==> config.mk <==
export PLATFORM = ihp-sg13g2
export DESIGN_NAME = core_mem_arbiter_flat
export DESIGN_NICKNAME = d
export VERILOG_FILES = /design/src/rtl/core_mem_arbiter_pkg.sv /design/src/rtl/core_mem_arbiter_if.sv /design/src/rtl/rr_picker.sv /design/src/rtl/core_mem_arbiter.sv /design/src/flat_wrapper.sv
export SDC_FILE = /design/constraint.sdc
export NUM_CORES = 1
export LEC_CHECK = 0
export BUFFER_PORTS_ARGS = -buffer_cell sg13g2_buf_4
export CAP_MARGIN = 25
export CORE_ASPECT_RATIO = 1.75
export CORE_UTILIZATION = 32
export CTS_CLUSTER_DIAMETER = 50
export DETAILED_ROUTE_END_ITERATION = 7
export PLACE_DENSITY_LB_ADDON = 0.25
export RECOVER_POWER = 25
export REMOVE_ABC_BUFFERS = 1
export SLEW_MARGIN = 20
export SYNTH_ARGS = -nofsm -noshare
export SYNTH_HDL_FRONTEND = slang
export SYNTH_SLANG_ARGS = --single-unit
==> constraint.sdc <==
create_clock -name CLK -period 3.8 [get_ports CLK]
set_clock_uncertainty 0.05 [all_clocks]
set_input_delay 0.38 -clock CLK [delete_from_list [all_inputs] [get_ports CLK]]
set_output_delay 0.38 -clock CLK [all_outputs]
set_load 0.005 [all_outputs]
==> src/rtl/core_mem_arbiter_pkg.sv <==
// Shared types for the data-memory arbiter: FSM states, operation codes and
// the grant-index width helper.
package core_mem_pkg;

  typedef enum logic [1:0] {
    IDLE   = 2'd0,
    ACCESS = 2'd1,
    DONE   = 2'd2
  } arb_state_e;

  typedef enum logic {
    OP_RD = 1'b0,
    OP_WR = 1'b1
  } mem_op_e;

  // Width of a core index; a single core still needs a one-bit index.
  function automatic int grant_width(input int n_cores);
    return (n_cores > 1) ? $clog2(n_cores) : 1;
  endfunction

  localparam int N_CORES_DEF = 4;
  localparam int GRANT_W     = grant_width(N_CORES_DEF);

endpackage

==> src/rtl/core_mem_arbiter_if.sv <==
// Core-side bundle of the data-memory arbiter: per-core requests in,
// one-hot acknowledge and broadcast read data out.
interface core_mem_arbiter_if #(
  parameter int N_CORES = 4,
  parameter int DATA_W  = 8,
  parameter int ADDR_W  = 8
);

  logic [N_CORES-1:0]        req_rd;
  logic [N_CORES-1:0]        req_wr;
  logic [N_CORES*ADDR_W-1:0] req_addr;
  logic [N_CORES*DATA_W-1:0] req_wdata;
  logic [N_CORES-1:0]        dacq;
  logic [DATA_W-1:0]         core_rdata;

  // Cores side.
  modport master (
    output req_rd, req_wr, req_addr, req_wdata,
    input  dacq, core_rdata
  );

  // Arbiter side.
  modport slave (
    input  req_rd, req_wr, req_addr, req_wdata,
    output dacq, core_rdata
  );

endinterface

==> src/rtl/rr_picker.sv <==
// Combinational round-robin picker: returns the first eligible requester
// scanning upward from the one after rr_last, wrapping at N_CORES.
module rr_picker
  import core_mem_pkg::*;
#(
  parameter  int N_CORES = 4,
  localparam int GW      = grant_width(N_CORES)
) (
  input  logic [N_CORES-1:0] req,
  input  logic [N_CORES-1:0] mask,
  input  logic [GW-1:0]      rr_last,
  output logic [GW-1:0]      winner,
  output logic               valid
);

  logic [N_CORES-1:0] eligible;
  logic [GW-1:0]      idx;

  assign eligible = req & ~mask;

  // Scan rr_last+1 .. rr_last+N_CORES and keep the first hit.
  always_comb begin
    // NOTE: every output gets a default before the loop; a path that leaves
    // one unassigned would infer a latch.
    winner = '0;
    valid  = 1'b0;
    idx    = '0;
    for (int k = 1; k <= N_CORES; k++) begin
      idx = GW'((int'(rr_last) + k) % N_CORES);
      if (!valid && eligible[idx]) begin
        valid  = 1'b1;
        winner = idx;
      end
    end
  end

endmodule

==> src/rtl/core_mem_arbiter.sv <==
// Shared data-memory arbiter: serialises per-core read/write requests onto
// one synchronous RAM with round-robin priority and a one-cycle dacq.
module core_mem_arbiter
  import core_mem_pkg::*;
#(
  parameter  int N_CORES = 4,
  parameter  int DATA_W  = 8,
  parameter  int ADDR_W  = 8,
  parameter  int MEM_LAT = 1,
  localparam int GW      = grant_width(N_CORES)
) (
  input  logic               CLK,
  input  logic               RST,
  core_mem_arbiter_if.slave  bus,
  output logic               busy,
  output logic [GW-1:0]      grant_id,
  output logic [ADDR_W-1:0]  mem_addr,
  output logic [DATA_W-1:0]  mem_wdata,
  output logic               mem_we,
  input  logic [DATA_W-1:0]  mem_rdata
);

  localparam int CNT_W = $clog2(MEM_LAT + 1);

  arb_state_e         state_q, state_d;
  mem_op_e            op_q;
  logic [GW-1:0]      grant_q;
  logic [GW-1:0]      rr_last_q;
  logic [ADDR_W-1:0]  addr_q;
  logic [DATA_W-1:0]  wdata_q;
  logic [DATA_W-1:0]  rdata_q;
  logic [CNT_W-1:0]   cnt_q;
  logic [N_CORES-1:0] holdoff_q;

  logic [N_CORES-1:0] req_any;
  logic [N_CORES-1:0] grant_onehot;
  logic [GW-1:0]      pick_id;
  logic               pick_valid;

  assign req_any      = bus.req_rd | bus.req_wr;
  assign grant_onehot = {{(N_CORES-1){1'b0}}, 1'b1} << grant_q;

  rr_picker #(.N_CORES(N_CORES)) u_picker (
    .req     (req_any),
    .mask    (holdoff_q),
    .rr_last (rr_last_q),
    .winner  (pick_id),
    .valid   (pick_valid)
  );

  // State register.
  always_ff @(posedge CLK or posedge RST) begin
    // NOTE: sequential state uses non-blocking assignments so every register
    // samples its inputs as they were before this edge.
    if (RST) state_q <= IDLE;
    else     state_q <= state_d;
  end

  // Next-state logic and the state-decoded outputs.
  always_comb begin
    state_d  = state_q;
    busy     = 1'b0;
    mem_we   = 1'b0;
    bus.dacq = '0;
    unique case (state_q)
      IDLE: begin
        if (pick_valid) state_d = ACCESS;
      end
      ACCESS: begin
        busy   = 1'b1;
        mem_we = (op_q == OP_WR);
        if (cnt_q == '0) state_d = DONE;
      end
      DONE: begin
        busy     = 1'b1;
        bus.dacq = grant_onehot;
        state_d  = IDLE;
      end
      default: state_d = IDLE;
    endcase
  end

  // Request latch, access timer, read capture and round-robin bookkeeping.
  always_ff @(posedge CLK or posedge RST) begin
    // NOTE: the latched request fields are reset as well, so mem_addr and
    // mem_wdata read zero straight out of reset or after an aborted access.
    if (RST) begin
      op_q      <= OP_RD;
      grant_q   <= '0;
      rr_last_q <= GW'(N_CORES - 1);
      addr_q    <= '0;
      wdata_q   <= '0;
      rdata_q   <= '0;
      cnt_q     <= '0;
      holdoff_q <= '0;
    end else begin
      unique case (state_q)
        IDLE: begin
          // The holdoff mask only shields the first IDLE cycle after DONE.
          holdoff_q <= '0;
          if (pick_valid) begin
            grant_q <= pick_id;
            op_q    <= bus.req_wr[pick_id] ? OP_WR : OP_RD;
            addr_q  <= bus.req_addr[pick_id*ADDR_W +: ADDR_W];
            wdata_q <= bus.req_wdata[pick_id*DATA_W +: DATA_W];
            cnt_q   <= bus.req_wr[pick_id] ? '0 : CNT_W'(MEM_LAT);
          end
        end
        ACCESS: begin
          if (cnt_q != '0)        cnt_q   <= cnt_q - CNT_W'(1);
          else if (op_q == OP_RD) rdata_q <= mem_rdata;
        end
        DONE: begin
          rr_last_q <= grant_q;
          holdoff_q <= grant_onehot;
        end
        default: ;
      endcase
    end
  end

  assign grant_id       = grant_q;
  assign mem_addr       = addr_q;
  assign mem_wdata      = wdata_q;
  assign bus.core_rdata = rdata_q;

endmodule
==> src/flat_wrapper.sv <==
// flat-port wrapper written by rule: the top's interface ports become plain ports
module core_mem_arbiter_flat import core_mem_pkg::*;
#(
  parameter  int N_CORES = 4,
  parameter  int DATA_W  = 8,
  parameter  int ADDR_W  = 8,
  parameter  int MEM_LAT = 1,
  localparam int GW      = grant_width(N_CORES)
)
  (CLK, RST, busy, grant_id, mem_addr, mem_wdata, mem_we, mem_rdata, bus_req_rd, bus_req_wr, bus_req_addr, bus_req_wdata, bus_dacq, bus_core_rdata);
  core_mem_arbiter_if #(.N_CORES(N_CORES), .DATA_W(DATA_W), .ADDR_W(ADDR_W)) bus_i ();
  input  logic CLK;
  input  logic RST;
  output logic busy;
  output logic [GW-1:0] grant_id;
  output logic [ADDR_W-1:0] mem_addr;
  output logic [DATA_W-1:0] mem_wdata;
  output logic mem_we;
  input  logic [DATA_W-1:0] mem_rdata;
  input wire logic [$bits(bus_i.req_rd)-1:0] bus_req_rd;
  input wire logic [$bits(bus_i.req_wr)-1:0] bus_req_wr;
  input wire logic [$bits(bus_i.req_addr)-1:0] bus_req_addr;
  input wire logic [$bits(bus_i.req_wdata)-1:0] bus_req_wdata;
  output wire logic [$bits(bus_i.dacq)-1:0] bus_dacq;
  output wire logic [$bits(bus_i.core_rdata)-1:0] bus_core_rdata;
  assign bus_i.req_rd = bus_req_rd;
  assign bus_i.req_wr = bus_req_wr;
  assign bus_i.req_addr = bus_req_addr;
  assign bus_i.req_wdata = bus_req_wdata;
  assign bus_dacq = bus_i.dacq;
  assign bus_core_rdata = bus_i.core_rdata;
  core_mem_arbiter #(.N_CORES(N_CORES), .DATA_W(DATA_W), .ADDR_W(ADDR_W), .MEM_LAT(MEM_LAT)) u_core (.CLK(CLK), .RST(RST), .bus(bus_i), .busy(busy), .grant_id(grant_id), .mem_addr(mem_addr), .mem_wdata(mem_wdata), .mem_we(mem_we), .mem_rdata(mem_rdata));
endmodule
==> ihp-sg13g2_excerpts/config.mk <==
# Some lines of ihp-sg13g2/config.mk
# The design's config.mk overrides what is set with ?=.
export DONT_USE_CELLS += \
sg13g2_lgcp_1 \
sg13g2_sighold \
sg13g2_slgcp_1 \
sg13g2_dfrbp_2
export CORE_MARGIN ?= 17.5
export PLACE_DENSITY ?= 0.65
export MIN_ROUTING_LAYER    ?= Metal2
export MAX_ROUTING_LAYER    ?= Metal5
==> ihp-sg13g2_excerpts/tech.lef <==
# Some lines of ihp-sg13g2/lef/sg13g2_tech.lef
LAYER Metal1
  TYPE ROUTING ;
  DIRECTION HORIZONTAL ;
  PITCH 0.42 ;
  WIDTH 0.16 ;
END Metal1
LAYER Metal2
  TYPE ROUTING ;
  DIRECTION VERTICAL ;
  PITCH 0.48 ;
  WIDTH 0.20 ;
END Metal2
LAYER Metal3
  TYPE ROUTING ;
  DIRECTION HORIZONTAL ;
  PITCH 0.42 ;
  WIDTH 0.20 ;
END Metal3
LAYER Metal4
  TYPE ROUTING ;
  DIRECTION VERTICAL ;
  PITCH 0.48 ;
  WIDTH 0.20 ;
END Metal4
LAYER Metal5
  TYPE ROUTING ;
  DIRECTION HORIZONTAL ;
  PITCH 0.42 ;
  WIDTH 0.20 ;
END Metal5
# Some lines of ihp-sg13g2/lef/sg13g2_stdcell.lef
SITE CoreSite
  CLASS CORE ;
  SIZE 0.48 BY 3.78 ;
END CoreSite
==> ihp-sg13g2_excerpts/setRC.tcl <==
# Some lines of ihp-sg13g2/setRC.tcl
# Resistance in kohm and capacitance in pF, per um of wire. Final timing uses extracted values instead.
set_layer_rc -layer Metal2 -resistance 2.53519E-03 -capacitance 1.69121E-04
set_layer_rc -layer Metal3 -resistance 1.54329E-03 -capacitance 1.82832E-04
set_layer_rc -layer Metal4 -resistance 6.31424E-04 -capacitance 1.66454E-04
set_layer_rc -layer Metal5 -resistance 6.84051E-04 -capacitance 8.57431E-05
set_wire_rc -signal -resistance 2.07259E-03 -capacitance 1.73072E-04
set_wire_rc -clock -resistance 2.48603E-03 -capacitance 1.44812E-04
==> ihp-sg13g2_excerpts/cells.lib <==
/* An excerpt, not the whole library; the values are those that the flow read. It holds, for a
   selection of cell families, the type with the most instances after synthesis of run 1. It also
   covers part of the worst setup path after layout of run 1. Delay tables are given for some arcs
   of that path. The other tables are samples, cut to their first index points. Other cells,
   attributes and tables are omitted. */
/* ihp-sg13g2/lib/sg13g2_stdcell_typ_1p20V_25C.lib */
library (sg13g2_stdcell_typ_1p20V_25C) {
  delay_model : table_lookup;
  capacitive_load_unit (1,pf);
  leakage_power_unit : "1pW";
  time_unit : "1ns";
  voltage_unit : "1V";
  input_threshold_pct_fall : 50;
  input_threshold_pct_rise : 50;
  nom_temperature : 25;
  nom_voltage : 1.2;
  output_threshold_pct_fall : 50;
  output_threshold_pct_rise : 50;
  slew_lower_threshold_pct_fall : 20;
  slew_lower_threshold_pct_rise : 20;
  slew_upper_threshold_pct_fall : 80;
  slew_upper_threshold_pct_rise : 80;
  operating_conditions (sg13g2_stdcell_typ_1p20V_25C) {
    process : 1;
    temperature : 25;
    voltage : 1.2;
  }
  lu_table_template (TIMING_DELAY_7x7ds1) {
    variable_1 : input_net_transition;
    variable_2 : total_output_net_capacitance;
  }
  power_lut_template (passive_POWER_7x1ds1) {
    variable_1 : input_transition_time;
  }
  cell (sg13g2_a21oi_1) {
    area : 9.072;
    pin (Y) {
      direction : "output";
      function : "!((A1*A2)+B1)";
      timing () {
        related_pin : "A2";
        timing_sense : negative_unate;
        timing_type : combinational;
        cell_fall (TIMING_DELAY_7x7ds1) {
          index_1 ("0.0186, 0.0966, 0.174, 0.3294, 0.6408, 1.263, 2.5074");
          index_2 ("0.001, 0.0234, 0.039, 0.0648, 0.108, 0.18, 0.3");
          values ( \
            "0.0437264, 0.138243, 0.202253, 0.307777, 0.484323, 0.777835, 1.26719", \
            "0.0725252, 0.175583, 0.240124, 0.345771, 0.522307, 0.816419, 1.30523", \
            "0.0914559, 0.207923, 0.275062, 0.381905, 0.558629, 0.85247, 1.34211", \
            "0.117786, 0.261257, 0.336195, 0.449849, 0.629933, 0.924408, 1.41415", \
            "0.153592, 0.344823, 0.436272, 0.566693, 0.762833, 1.06775, 1.55973", \
            "0.200996, 0.46861, 0.587389, 0.752247, 0.983912, 1.32493, 1.84301", \
            "0.265774, 0.637842, 0.805929, 1.027, 1.32473, 1.73945, 2.33171" \
          );
        }
      }
    }
    pin (A1) {
      direction : "input";
      capacitance : 0.00301392;
    }
    pin (A2) {
      direction : "input";
      capacitance : 0.00304949;
    }
    pin (B1) {
      direction : "input";
      capacitance : 0.00287829;
    }
  }
  cell (sg13g2_and3_1) {
    area : 12.7008;
    cell_leakage_power : 146.662;
    pin (X) {
      direction : "output";
      function : "(A*B*C)";
    }
    pin (A) {
      direction : "input";
      capacitance : 0.00253572;
    }
    pin (B) {
      direction : "input";
      capacitance : 0.00251441;
    }
    pin (C) {
      direction : "input";
      capacitance : 0.00252248;
    }
  }
  cell (sg13g2_dfrbpq_1) {
    area : 48.9888;
    cell_leakage_power : 510.516;
    pin (Q) {
      direction : "output";
      function : "IQ";
    }
    pin (CLK) {
      direction : "input";
      capacitance : 0.00276968;
      internal_power () {
        rise_power (passive_POWER_7x1ds1) {
          index_1 ("0.0186, 0.0966");
          values ( \
            "0.0110468, 0.0106605" \
          );
        }
      }
    }
    pin (D) {
      direction : "input";
      capacitance : 0.00141962;
    }
    pin (RESET_B) {
      direction : "input";
      capacitance : 0.00508666;
    }
    ff (IQ,IQN) {
      clear : "RESET_B'";
      clocked_on : "CLK";
      next_state : "D";
    }
  }
  cell (sg13g2_inv_1) {
    area : 5.4432;
    cell_leakage_power : 63.0032;
    pin (Y) {
      direction : "output";
      function : "!(A)";
    }
    pin (A) {
      direction : "input";
      capacitance : 0.00286745;
    }
  }
  cell (sg13g2_o21ai_1) {
    area : 9.072;
    cell_leakage_power : 126.64;
    pin (Y) {
      direction : "output";
      function : "!((A1+A2)*B1)";
    }
    pin (A1) {
      direction : "input";
      capacitance : 0.00337155;
    }
    pin (A2) {
      direction : "input";
      capacitance : 0.0033406;
    }
    pin (B1) {
      direction : "input";
      capacitance : 0.00320963;
    }
  }
  cell (sg13g2_or2_1) {
    area : 9.072;
    pin (X) {
      direction : "output";
      function : "(A+B)";
      timing () {
        related_pin : "A";
        timing_sense : positive_unate;
        timing_type : combinational;
        cell_rise (TIMING_DELAY_7x7ds1) {
          index_1 ("0.0186, 0.0966, 0.174, 0.3294, 0.6408, 1.263, 2.5074");
          index_2 ("0.001, 0.0234, 0.039, 0.0648, 0.108, 0.18, 0.3");
          values ( \
            "0.0563667, 0.122341, 0.165774, 0.237463, 0.357008, 0.555979, 0.887581", \
            "0.0935304, 0.160028, 0.203514, 0.275138, 0.394738, 0.594669, 0.925671", \
            "0.117497, 0.184864, 0.228309, 0.299867, 0.419418, 0.618627, 0.95038", \
            "0.152188, 0.221451, 0.264793, 0.336617, 0.45612, 0.655116, 0.987167", \
            "0.198737, 0.275622, 0.318411, 0.389313, 0.508599, 0.707384, 1.03908", \
            "0.261431, 0.350174, 0.393657, 0.464476, 0.583084, 0.781821, 1.1128", \
            "0.339497, 0.449747, 0.495955, 0.566761, 0.686559, 0.884863, 1.21571" \
          );
        }
      }
    }
    pin (A) {
      direction : "input";
      capacitance : 0.00246875;
    }
    pin (B) {
      direction : "input";
      capacitance : 0.00229712;
    }
  }
}
==> Cells and area after synthesis of run 1, for the excerpt's cell types <==
{ "synth_cell_usage": {"columns": ["cell_type", "count", "area_um2"], "rows": [
  ["inv_1", 44, 239.5],
  ["dfrbpq_1", 36, 1763.6],
  ["o21ai_1", 34, 308.4],
  ["and3_1", 33, 419.1],
  ["a21oi_1", 33, 299.4],
  ["or2_1", 5, 45.4],
  ["types not in the excerpt (24)", 107, 1337.1],
  ["total", 292, 4412.5]
]} }

==> Cell delays on the worst setup path of the routed design of run 1 <==
With extracted wires. A load is pins plus wire; the timer also models wire resistance, so a delay can differ from the table's value at that load.
{ "layout_path_start": {"path_type": "input-to-reg", "input_arrival_ns": 0.3800} }
{ "layout_path_arcs": {"columns": ["cell_type", "arc", "edge_in_out", "wire_delay_in_ns", "in_slew_ns", "fanout", "load_cap_pF", "arc_delay_ns", "out_arrival_ns"], "rows": [
  ["buf_4", "A to X", "rise to rise", 0.0001, 0.0001, 2, 0.0088, 0.0674, 0.4474],
  ["or2_1", "A to X", "rise to rise", 0.0000, 0.0255, 4, 0.0181, 0.1101, 0.5575],
  ["a221oi_1", "B1 to Y", "rise to fall", 0.0002, 0.0814, 2, 0.0097, 0.1114, 0.6692],
  ["a221oi_1", "B1 to Y", "fall to rise", 0.0001, 0.1011, 8, 0.0511, 0.5714, 1.2408],
  ["buf_1", "A to X", "rise to rise", 0.0018, 0.6799, 8, 0.0314, 0.2750, 1.5177],
  ["buf_1", "A to X", "rise to rise", 0.0002, 0.1378, 7, 0.0260, 0.1679, 1.6858],
  ["buf_1", "A to X", "rise to rise", 0.0002, 0.1126, 8, 0.0320, 0.1775, 1.8636],
  ["a21oi_1", "A2 to Y", "rise to fall", 0.0005, 0.1364, 1, 0.0042, 0.0977, 1.9618],
  ["o21ai_1", "A2 to Y", "fall to rise", 0.0000, 0.0611, 1, 0.0039, 0.0957, 2.0575],
  ["nand3_1", "C to Y", "rise to fall", 0.0000, 0.0795, 1, 0.0019, 0.0830, 2.1405]
]} }
{ "layout_path_end": {"arrival_ns": 2.1405, "required_ns": 3.7992, "path_slack_ns": 1.6587} }

==> results of run 1 <==
## worst register-to-register path, stage delays in order, from the launching register on
cell	delay, ns
dfrbpq_1	0.19
inv_1	0.05
a221oi_1	0.10
a221oi_1	0.57
buf_1	0.28
buf_1	0.17
buf_1	0.18
a21oi_1	0.10
o21ai_1	0.10
nand3_1	0.08
## stage by stage
step	setup WS, ns	hold slack [ns]
finish	1.66	0.243
global route	1.48	0.271
CTS	1.69	0.251
detailed placement	1.50	0.234
global placement	1.59	0.232
floorplan	0.776	0.215
## area by class of cell
type                            count  area (sq um)
Inverter                           45           247
Clock buffer                        9           212
Timing Repair Buffer              143          1850
Sequential cell                    36          1760
Clock inverter                      4          21.8
Multi-Input combinational cell    190          2000
Fill cell                         850          7260
## cell usage in the layout (no fill, tap or decap)
master / netlist / routed
a22oi_1: 3 / 3
nor2_2: 1 / 1
a221oi_1: 5 / 5
dlygate4sd2_1: 0 / 17
nor2b_1: 1 / 1
nor2b_2: 2 / 2
inv_1: 44 / 48
mux4_1: 1 / 1
buf_4: 5 / 95
nand2b_1: 2 / 2
and2_1: 5 / 5
o21ai_1: 34 / 34
nor2_1: 7 / 7
mux2_1: 10 / 10
and4_1: 1 / 1
nand2_2: 1 / 1
nor3_2: 1 / 1
nand2_1: 18 / 18
dfrbpq_1: 36 / 36
and3_1: 33 / 33
nor3_1: 1 / 1
a21o_1: 8 / 8
nand3_1: 18 / 18
buf_8: 5 / 9
inv_2: 1 / 1
buf_1: 3 / 31
or2_1: 5 / 5
a21oi_1: 33 / 33
## cell families after synthesis
group,Yosys count,synth area share
multiplexers,11,0.0498
AO/OA/AOI/OAI,83,0.185
buffers and inverters,66,0.146
flip-flops,36,0.400
AND/OR/NAND/NOR,96,0.220
## metal layers
metal | GRT usage | wire, microns | up-vias | part of all wire
Metal4 | 0.00360 | 254 | 0 | 0.024
Metal2 | 0.187 | 6410 | 985 | 0.59
Metal5 | 0 | 0 | - | 0
Metal1 | - | - | 1289 | -
Metal3 | 0.0856 | 4120 | 40 | 0.38
## worst paths after layout
path                       slack (ns)  depth (start not counted)                            start                              end
max                              1.66                         10                    bus_req_wr[0]   u_core.mem_addr[4]$_DFFE_PP0P_
min                              0.24                          2   u_core.mem_addr[0]$_DFFE_PP0P_   u_core.mem_addr[0]$_DFFE_PP0P_
min reg2reg                      0.24                          2   u_core.mem_addr[0]$_DFFE_PP0P_   u_core.mem_addr[0]$_DFFE_PP0P_
max in group asynchronous        2.47                          4                              RST   u_core.grant_id[0]$_DFFE_PP0P_
max reg2reg                      1.82                          9  u_core.holdoff_q[0]$_DFFE_PP0P_   u_core.mem_addr[4]$_DFFE_PP0P_
min in group asynchronous        0.67                          2                              RST  u_core.mem_wdata[0]$_DFFE_PP0P_
## report_power, final
part | internal, uW | switching, uW
registers | 773 | 71.6
clock network | 177 | 103
logic | 462 | 433
## flip-flops by register name (all words and copies together), names as in the netlist
signal / count
u_core.bus.core_rdata: 8
u_core.cnt_q: 1
u_core.grant_id: 2
u_core.holdoff_q: 4
u_core.mem_addr: 8
u_core.mem_wdata: 8
u_core.op_q: 1
u_core.rr_last_q: 2
u_core.state_q: 2
==> results_dict.tcl, run 1 <==
set metrics [dict create \
    power_uw 2020 \
    grt_use_total 0.0656 \
    cts.sinks 36 \
    clk_latency_ns 0.17 \
    yosysTopAreaCell "dfrbpq_1" \
    wl_per_cell_microns 25.3 \
    grt_pass1_wl_microns 16900 \
    maxCapViolations 0 \
    path_clk_slew_ns 0.03 \
    maxSlewViolCount 0 \
    ys_seq_elements 36 \
    crit_family "compound AO/OA/AOI/OAI gates" \
    drt-total-wl_microns 10800 \
    synth_cell_types 30 \
    start_util 0.330 \
    leakage_uw 0.491 \
    clk_path_buf_depth 2 \
    grt_max_degree 9 \
    antenna_found_initial 0 \
    postCtsSetupRepairBufs 0 \
    port_buffers 113 \
    drt_iter0_drc 105 \
    final_util 0.457 \
    area_delta_synth_final_pct 38.2 \
    powerDensity_nw_per_um2 331 \
    slew_headroom 0.729 \
    arrival_ns 2.14 \
    seq_area_frac_synth 0.400 \
    cpMaxStageDelayCell "a221oi_1" \
    netlist_top_cells_count "inv_1, dfrbpq_1, o21ai_1, a21oi_1, and3_1" \
    vdd_ir_drop_max_v 0.00352 \
    rsz0062_at_grt "false" \
    syn_area_sq_um 4410 \
    num_rows 40 \
    die_w_microns 124 \
    antenna_left 0 \
    hold_viol 0 \
    setup_viol 0 \
    max_clock_freq_mhz 467 \
    vias_per_cell 5.42 \
    clock-root-buffer "buf_8" \
    place_area_sq_um 5870 \
    numCtsBuffers 9 \
    drc 0 \
    yosysMostFrequentCell "inv_1" \
    required_ns 3.80 \
    hpwl_microns 9150 \
    crit_fanout 8 \
    min_period_ns 2.14 \
    cp-start-kind "input pin" \
    period_share 0.564 \
    cts_tree "done" \
    status "finished, final reports clean" \
    worst_path_most_repeated_cell "buf_1" \
    hold_path_class "reg2reg" \
    cp_cell_sequence "buf_4, or2_1, a221oi_1, a221oi_1, buf_1, buf_1, buf_1, a21oi_1, o21ai_1, nand3_1" \
    setup_tns_ns 0 \
    slowest_delay_ns 0.57 \
    critPathBufInv 4 \
    core_area_sq_um 13400 \
    synth_area_leaders "dfrbpq_1, and3_1, o21ai_1" \
    post_cts_resized 0 \
    die_y_microns 190 \
    synth_area_per_cell_sq_um 15.1 \
    synth-warning-count 1 \
    synth_flop_cell "dfrbpq_1" \
    fin_nets 507 \
    grt_pass1_vias 2440 \
    taps 0 \
    critical_path_class "in2reg" \
    drv_fanout 0 \
    dp.cells 414 \
    place_congestion 0.552 \
    final_area_sq_um 6100 \
    grt_overflow 0 \
    die_area_sq_um 23600 \
    design.portCount 114 \
    cp-end-kind "flop" \
    num_vias 2314 \
    yosysTopAreaCellShare 0.400 \
    instances_no_fill 427 \
    drive_above_1_share 0.258 \
    cts_hold_buf 0 \
    cts_max_level 3 \
    drtPass1Iterations 4 \
    tightest_slew_ns 0.680 \
    synthCells 292 \
    num_antenna_cells 0 \
]
Note: power is estimated with default switching activity, not from simulation.
==> inputs of run 2 (changes only) <==
==> constraint.sdc (replaced) <==
create_clock -name CLK -period 1.9 [get_ports CLK]
set_clock_uncertainty 0.05 [all_clocks]
set_input_delay 0.19 -clock CLK [delete_from_list [all_inputs] [get_ports CLK]]
set_output_delay 0.19 -clock CLK [all_outputs]
set_load 0.005 [all_outputs]
==> results_dict.tcl, run 2 (same netlist as run 1, synthesis figures left out) <==
set metrics [dict create \
    clk_latency_ns 0.17 \
    grt_overflow 0 \
    fin_nets 515 \
    path_clk_slew_ns 0.03 \
    crit_fanout 8 \
    numCtsBuffers 9 \
    cp-start-kind "flop" \
    cp-startpoint "u_core.rr_last_q[1]$_DFFE_PP1P_" \
    postCtsSetupRepairBufs 0 \
    drt-metal2-wl_microns 6470 \
    cpMaxStageDelayCell "dfrbpq_1" \
    grt_pass1_wl_microns 16800 \
    layout_common_cells "buf_4, inv_1, dfrbpq_1, o21ai_1" \
    hold_viol 0 \
    holdPathStages 2 \
    drtPass1Iterations 4 \
    drt_iter0_drc 111 \
    cts_max_level 3 \
    tightest_slew_ns 0.376 \
    rsz0062_at_grt "false" \
    place_congestion 0.553 \
    drt-total-wl_microns 10900 \
    taps 0 \
    metal3_length_microns 4240 \
    cts_hold_buf 0 \
    drv_fanout 0 \
    pre_cts_ws_ns 0.323 \
    setup_ws_ns 0.411 \
    design.portCount 114 \
    place_area_sq_um 5950 \
    maxSlewViolCount 0 \
    post_cts_resized 0 \
    start_util 0.330 \
    cp-end-kind "flop" \
    port_buffers 113 \
    cts.sinks 36 \
    grt_max_degree 9 \
    hold_path_class "in2reg" \
    num_vias 2323 \
    area_delta_synth_final_pct 40.1 \
    antenna_found_initial 0 \
    setup_viol 0 \
    slew_headroom 0.850 \
    min_period_ns 1.49 \
    die_y_microns 190 \
    grt_pass1_vias 2533 \
    layout_commonest_cell "buf_4" \
    hpwl_microns 9080 \
    endpoint "u_core.mem_addr[4]$_DFFE_PP0P_" \
    powerDensity_nw_per_um2 664 \
    clock-root-buffer "buf_8" \
    clk_path_buf_depth 2 \
    final_area_sq_um 6180 \
    vdd_ir_drop_max_v 0.00787 \
    timing.rr.end "u_core.mem_addr[4]$_DFFE_PP0P_" \
    drc 0 \
    required_ns 1.90 \
    num_antenna_cells 0 \
    maxCapViolations 0 \
    ff2ff_setup_slack_ns 0.41 \
    cts_tree "done" \
    wl_per_cell_microns 25.0 \
    die_w_microns 124 \
    max_clock_freq_mhz 672 \
    drive_above_1_share 0.280 \
    leakage_uw 0.486 \
    setup_tns_ns 0 \
    num_rows 40 \
    slowest_delay_ns 0.23 \
    vias_per_cell 5.34 \
    period_share 0.784 \
    reg2reg_from "u_core.rr_last_q[1]$_DFFE_PP1P_" \
    grt_use_total 0.0647 \
    critical_path_class "reg2reg" \
    die_area_sq_um 23600 \
    r2r_cells 9 \
    status "finished, final reports clean" \
    cp_cell_sequence "nor2_1, a221oi_1, o21ai_1, buf_8, buf_1, buf_1, a21oi_1, o21ai_1, nand3_1" \
    wl_metal4_microns 154 \
    antenna_left 0 \
    arrival_ns 1.49 \
    core_area_sq_um 13400 \
]
==> run 2: cell types whose count changed in the layout (fill, tap and decap cells not counted) <==
| cell | delta |
|---|---|
| buf_4 | +6 |
| dlygate4sd2_1 | -6 |
| buf_1 | +2 |
| buf_2 | +5 |
| buf_8 | +1 |
==> run 2: how the worst min path moves through the flow <==
stage,from,endpoint,slack (ns)
floorplan,u_core.state_q[1]$_DFFE_PP0P_,u_core.state_q[0]$_DFFE_PP0P_,0.21
global placement,u_core.state_q[1]$_DFFE_PP0P_,u_core.state_q[0]$_DFFE_PP0P_,0.24
detailed placement,u_core.mem_addr[3]$_DFFE_PP0P_,u_core.mem_addr[3]$_DFFE_PP0P_,0.25
CTS,mem_rdata[0],u_core.bus.core_rdata[0]$_DFFE_PP0P_,0.16
global route,mem_rdata[0],u_core.bus.core_rdata[0]$_DFFE_PP0P_,0.15
finish,mem_rdata[2],u_core.bus.core_rdata[2]$_DFFE_PP0P_,0.16
==> run 2: area by class of cell <==
type	instances	area [sq um]
repair buffers	151	1930
clock inverters	4	21.8
fillers	849	7170
multi-input cells	190	2000
inverters	45	247
flip-flops and latches	36	1760
clock buffers	9	212
==> run 2: where the power goes <==
group          total [uW]  switching [uW]  internal, uW
logic                1840             873           972
registers            1700             151          1550
clock network         560             207           353
total                4100            1230          2870
==> run 2: metrics by stage <==
stage | utilization | hold WS [ns] | total power [uW] | cells
2_1_floorplan | - | 0.215 | 2760 | 271
3_3_place_gp | 0.446 | 0.240 | 3580 | 422
3_5_place_dp | 0.446 | 0.247 | 3610 | 422
4_1_cts | 0.463 | 0.155 | 4190 | 435
5_1_grt | 0.463 | 0.151 | 4400 | 435
6_report | 0.463 | 0.165 | 4100 | 435
==> run 2: worst max-delay path, delay by kind of cell, from the launching register on <==
| kind | cells | cell delay (ns) |
|---|---|---|
| simple gates | 2 | 0.20 |
| buf+inv | 3 | 0.41 |
| compound gates | 4 | 0.48 |
| flops | 1 | 0.23 |
==> run 2: routing by layer <==
layer | vias to the layer above | GRT usage | part of all wire
Metal4 | 0 | 0.00200 | 0.014
Metal3 | 25 | 0.0910 | 0.39
Metal1 | 1302 | - | -
Metal2 | 996 | 0.178 | 0.60
Metal5 | - | 0 | 0
==> inputs of run 3 (changes only) <==
==> constraint.sdc (replaced) <==
create_clock -name CLK -period 1.51 [get_ports CLK]
set_clock_uncertainty 0.05 [all_clocks]
set_input_delay 0.151 -clock CLK [delete_from_list [all_inputs] [get_ports CLK]]
set_output_delay 0.151 -clock CLK [all_outputs]
set_load 0.005 [all_outputs]
==> results_dict.tcl, run 3 (same netlist as run 1, synthesis figures left out) <==
set metrics [dict create \
    max_clock_freq_mhz 722 \
    place_congestion 0.557 \
    grt_overflow 0 \
    grt_pass1_vias 2578 \
    hpwl_microns 9350 \
    num_antenna_cells 0 \
    vias_per_cell 5.48 \
    port_buffers 113 \
    cts_tree "done" \
    grt_use_total 0.0687 \
    metal3_length_microns 4530 \
    pre_cts_ws_ns -0.0623 \
    vdd_ir_drop_max_v 0.0192 \
    maxSlewViolCount 0 \
    regArea_sq_um 1770 \
    antenna_found_initial 0 \
    crit_fanout 5 \
    required_ns 1.51 \
    clk_path_buf_depth 2 \
    die_area_sq_um 23600 \
    cpMaxStageDelayCell "a221oi_1" \
    status "finished, final reports clean" \
    rsz0062_at_grt "false" \
    cts.sinks 36 \
    min_period_ns 1.38 \
    area_delta_synth_final_pct 44.6 \
    die_w_microns 124 \
    taps 0 \
    numCtsBuffers 9 \
    period_share 0.917 \
    crit_family "multiplexers" \
    cts_hold_buf 0 \
    hold_path_class "in2reg" \
    critPathBufInv 1 \
    use_metal3 0.0960 \
    multiInputGateArea_sq_um 2000 \
    num_rows 40 \
    grt_pass1_wl_microns 17500 \
    wl_per_cell_microns 25.5 \
    setup_ws_ns 0.125 \
    drtPass1Iterations 4 \
    slowest_delay_ns 0.27 \
    layout_commonest_cell "buf_4" \
    holdWs_ns 0.122 \
    antenna_left 0 \
    leakage_uw 0.477 \
    path_clk_slew_ns 0.03 \
    drive_above_1_share 0.300 \
    drt_iter0_drc 143 \
    power_uw 5460 \
    slew_headroom 0.830 \
    hold_viol 0 \
    metal2_usage 0.191 \
    drt-total-wl_microns 11400 \
    drt-metal2-wl_microns 6660 \
    num_vias 2449 \
    core_area_sq_um 13400 \
    powerDensity_nw_per_um2 856 \
    cts_max_level 3 \
    arrival_ns 1.39 \
    cp-end-kind "flop" \
    cp-start-kind "flop" \
    setup_viol 0 \
    fill_cells 845 \
    cp_cell_sequence "nor2b_2, nand3_1, a221oi_1, buf_1, mux4_1, mux2_1" \
    drc 0 \
    critical_path_class "reg2reg" \
    fin_nets 527 \
    maxCapViolations 0 \
    clk_latency_ns 0.17 \
    layout_common_cells "buf_4, inv_1, buf_1, o21ai_1, dfrbpq_1" \
    drv_fanout 0 \
    clock-root-buffer "buf_8" \
    grt_max_degree 9 \
    wl_metal4_microns 188 \
    tightest_slew_ns 0.426 \
    die_y_microns 190 \
    metal4_usage 0.000400 \
    start_util 0.330 \
    top_usage_layer "Metal2" \
    design.portCount 114 \
]
[run 3: repair_timing]
item                                    CTS  global route
resized for setup                         0             8
endpoints found under the setup margin    0             5
setup buffers                             0             1
[run 3: worst paths after layout]
kind / slack [ns] / from / endpoint / depth (start not counted)
max: 0.13 / u_core.rr_last_q[0]$_DFFE_PP1P_ / u_core.op_q$_DFFE_PP0P_ / 6
min: 0.12 / mem_rdata[0] / u_core.bus.core_rdata[0]$_DFFE_PP0P_ / 2
max reg2reg: 0.13 / u_core.rr_last_q[0]$_DFFE_PP1P_ / u_core.op_q$_DFFE_PP0P_ / 6
min reg2reg: 0.25 / u_core.mem_wdata[0]$_DFFE_PP0P_ / u_core.mem_wdata[0]$_DFFE_PP0P_ / 2
max in group asynchronous: 0.65 / RST / u_core.mem_addr[7]$_DFFE_PP0P_ / 3
min in group asynchronous: 0.45 / RST / u_core.mem_wdata[4]$_DFFE_PP0P_ / 2
[run 3: metrics by stage]
stage	utilization	cells	TNS [ns]	cell area (sq um)
finish	0.478	447	0	6380
global route	0.478	447	0	6380
CTS	0.475	446	0	6350
detailed placement	0.458	433	-0.117	6110
global placement	0.457	431	0	6100
floorplan	-	271	-24.27	4010
[run 3: area by class of cell]
| cell class | instances | share of cell area |
|---|---|---|
| repair buffers | 163 | 0.334 |
| multi-input cells | 190 | 0.314 |
| flip-flops and latches | 36 | 0.277 |
| clock buffers | 9 | 0.0333 |
| clock inverters | 4 | 0.00341 |
| inverters | 45 | 0.0387 |
[run 3: routing by layer]
layer,vias to the layer above,share of wire
Metal4,0,0.017
Metal5,-,0
Metal3,44,0.40
Metal2,1076,0.59
Metal1,1329,-
[run 3: report_power, final]
group / switching, uW / internal (uW)
Sequential: 192 / 1950
Combinational: 1150 / 1450
Clock: 274 / 445
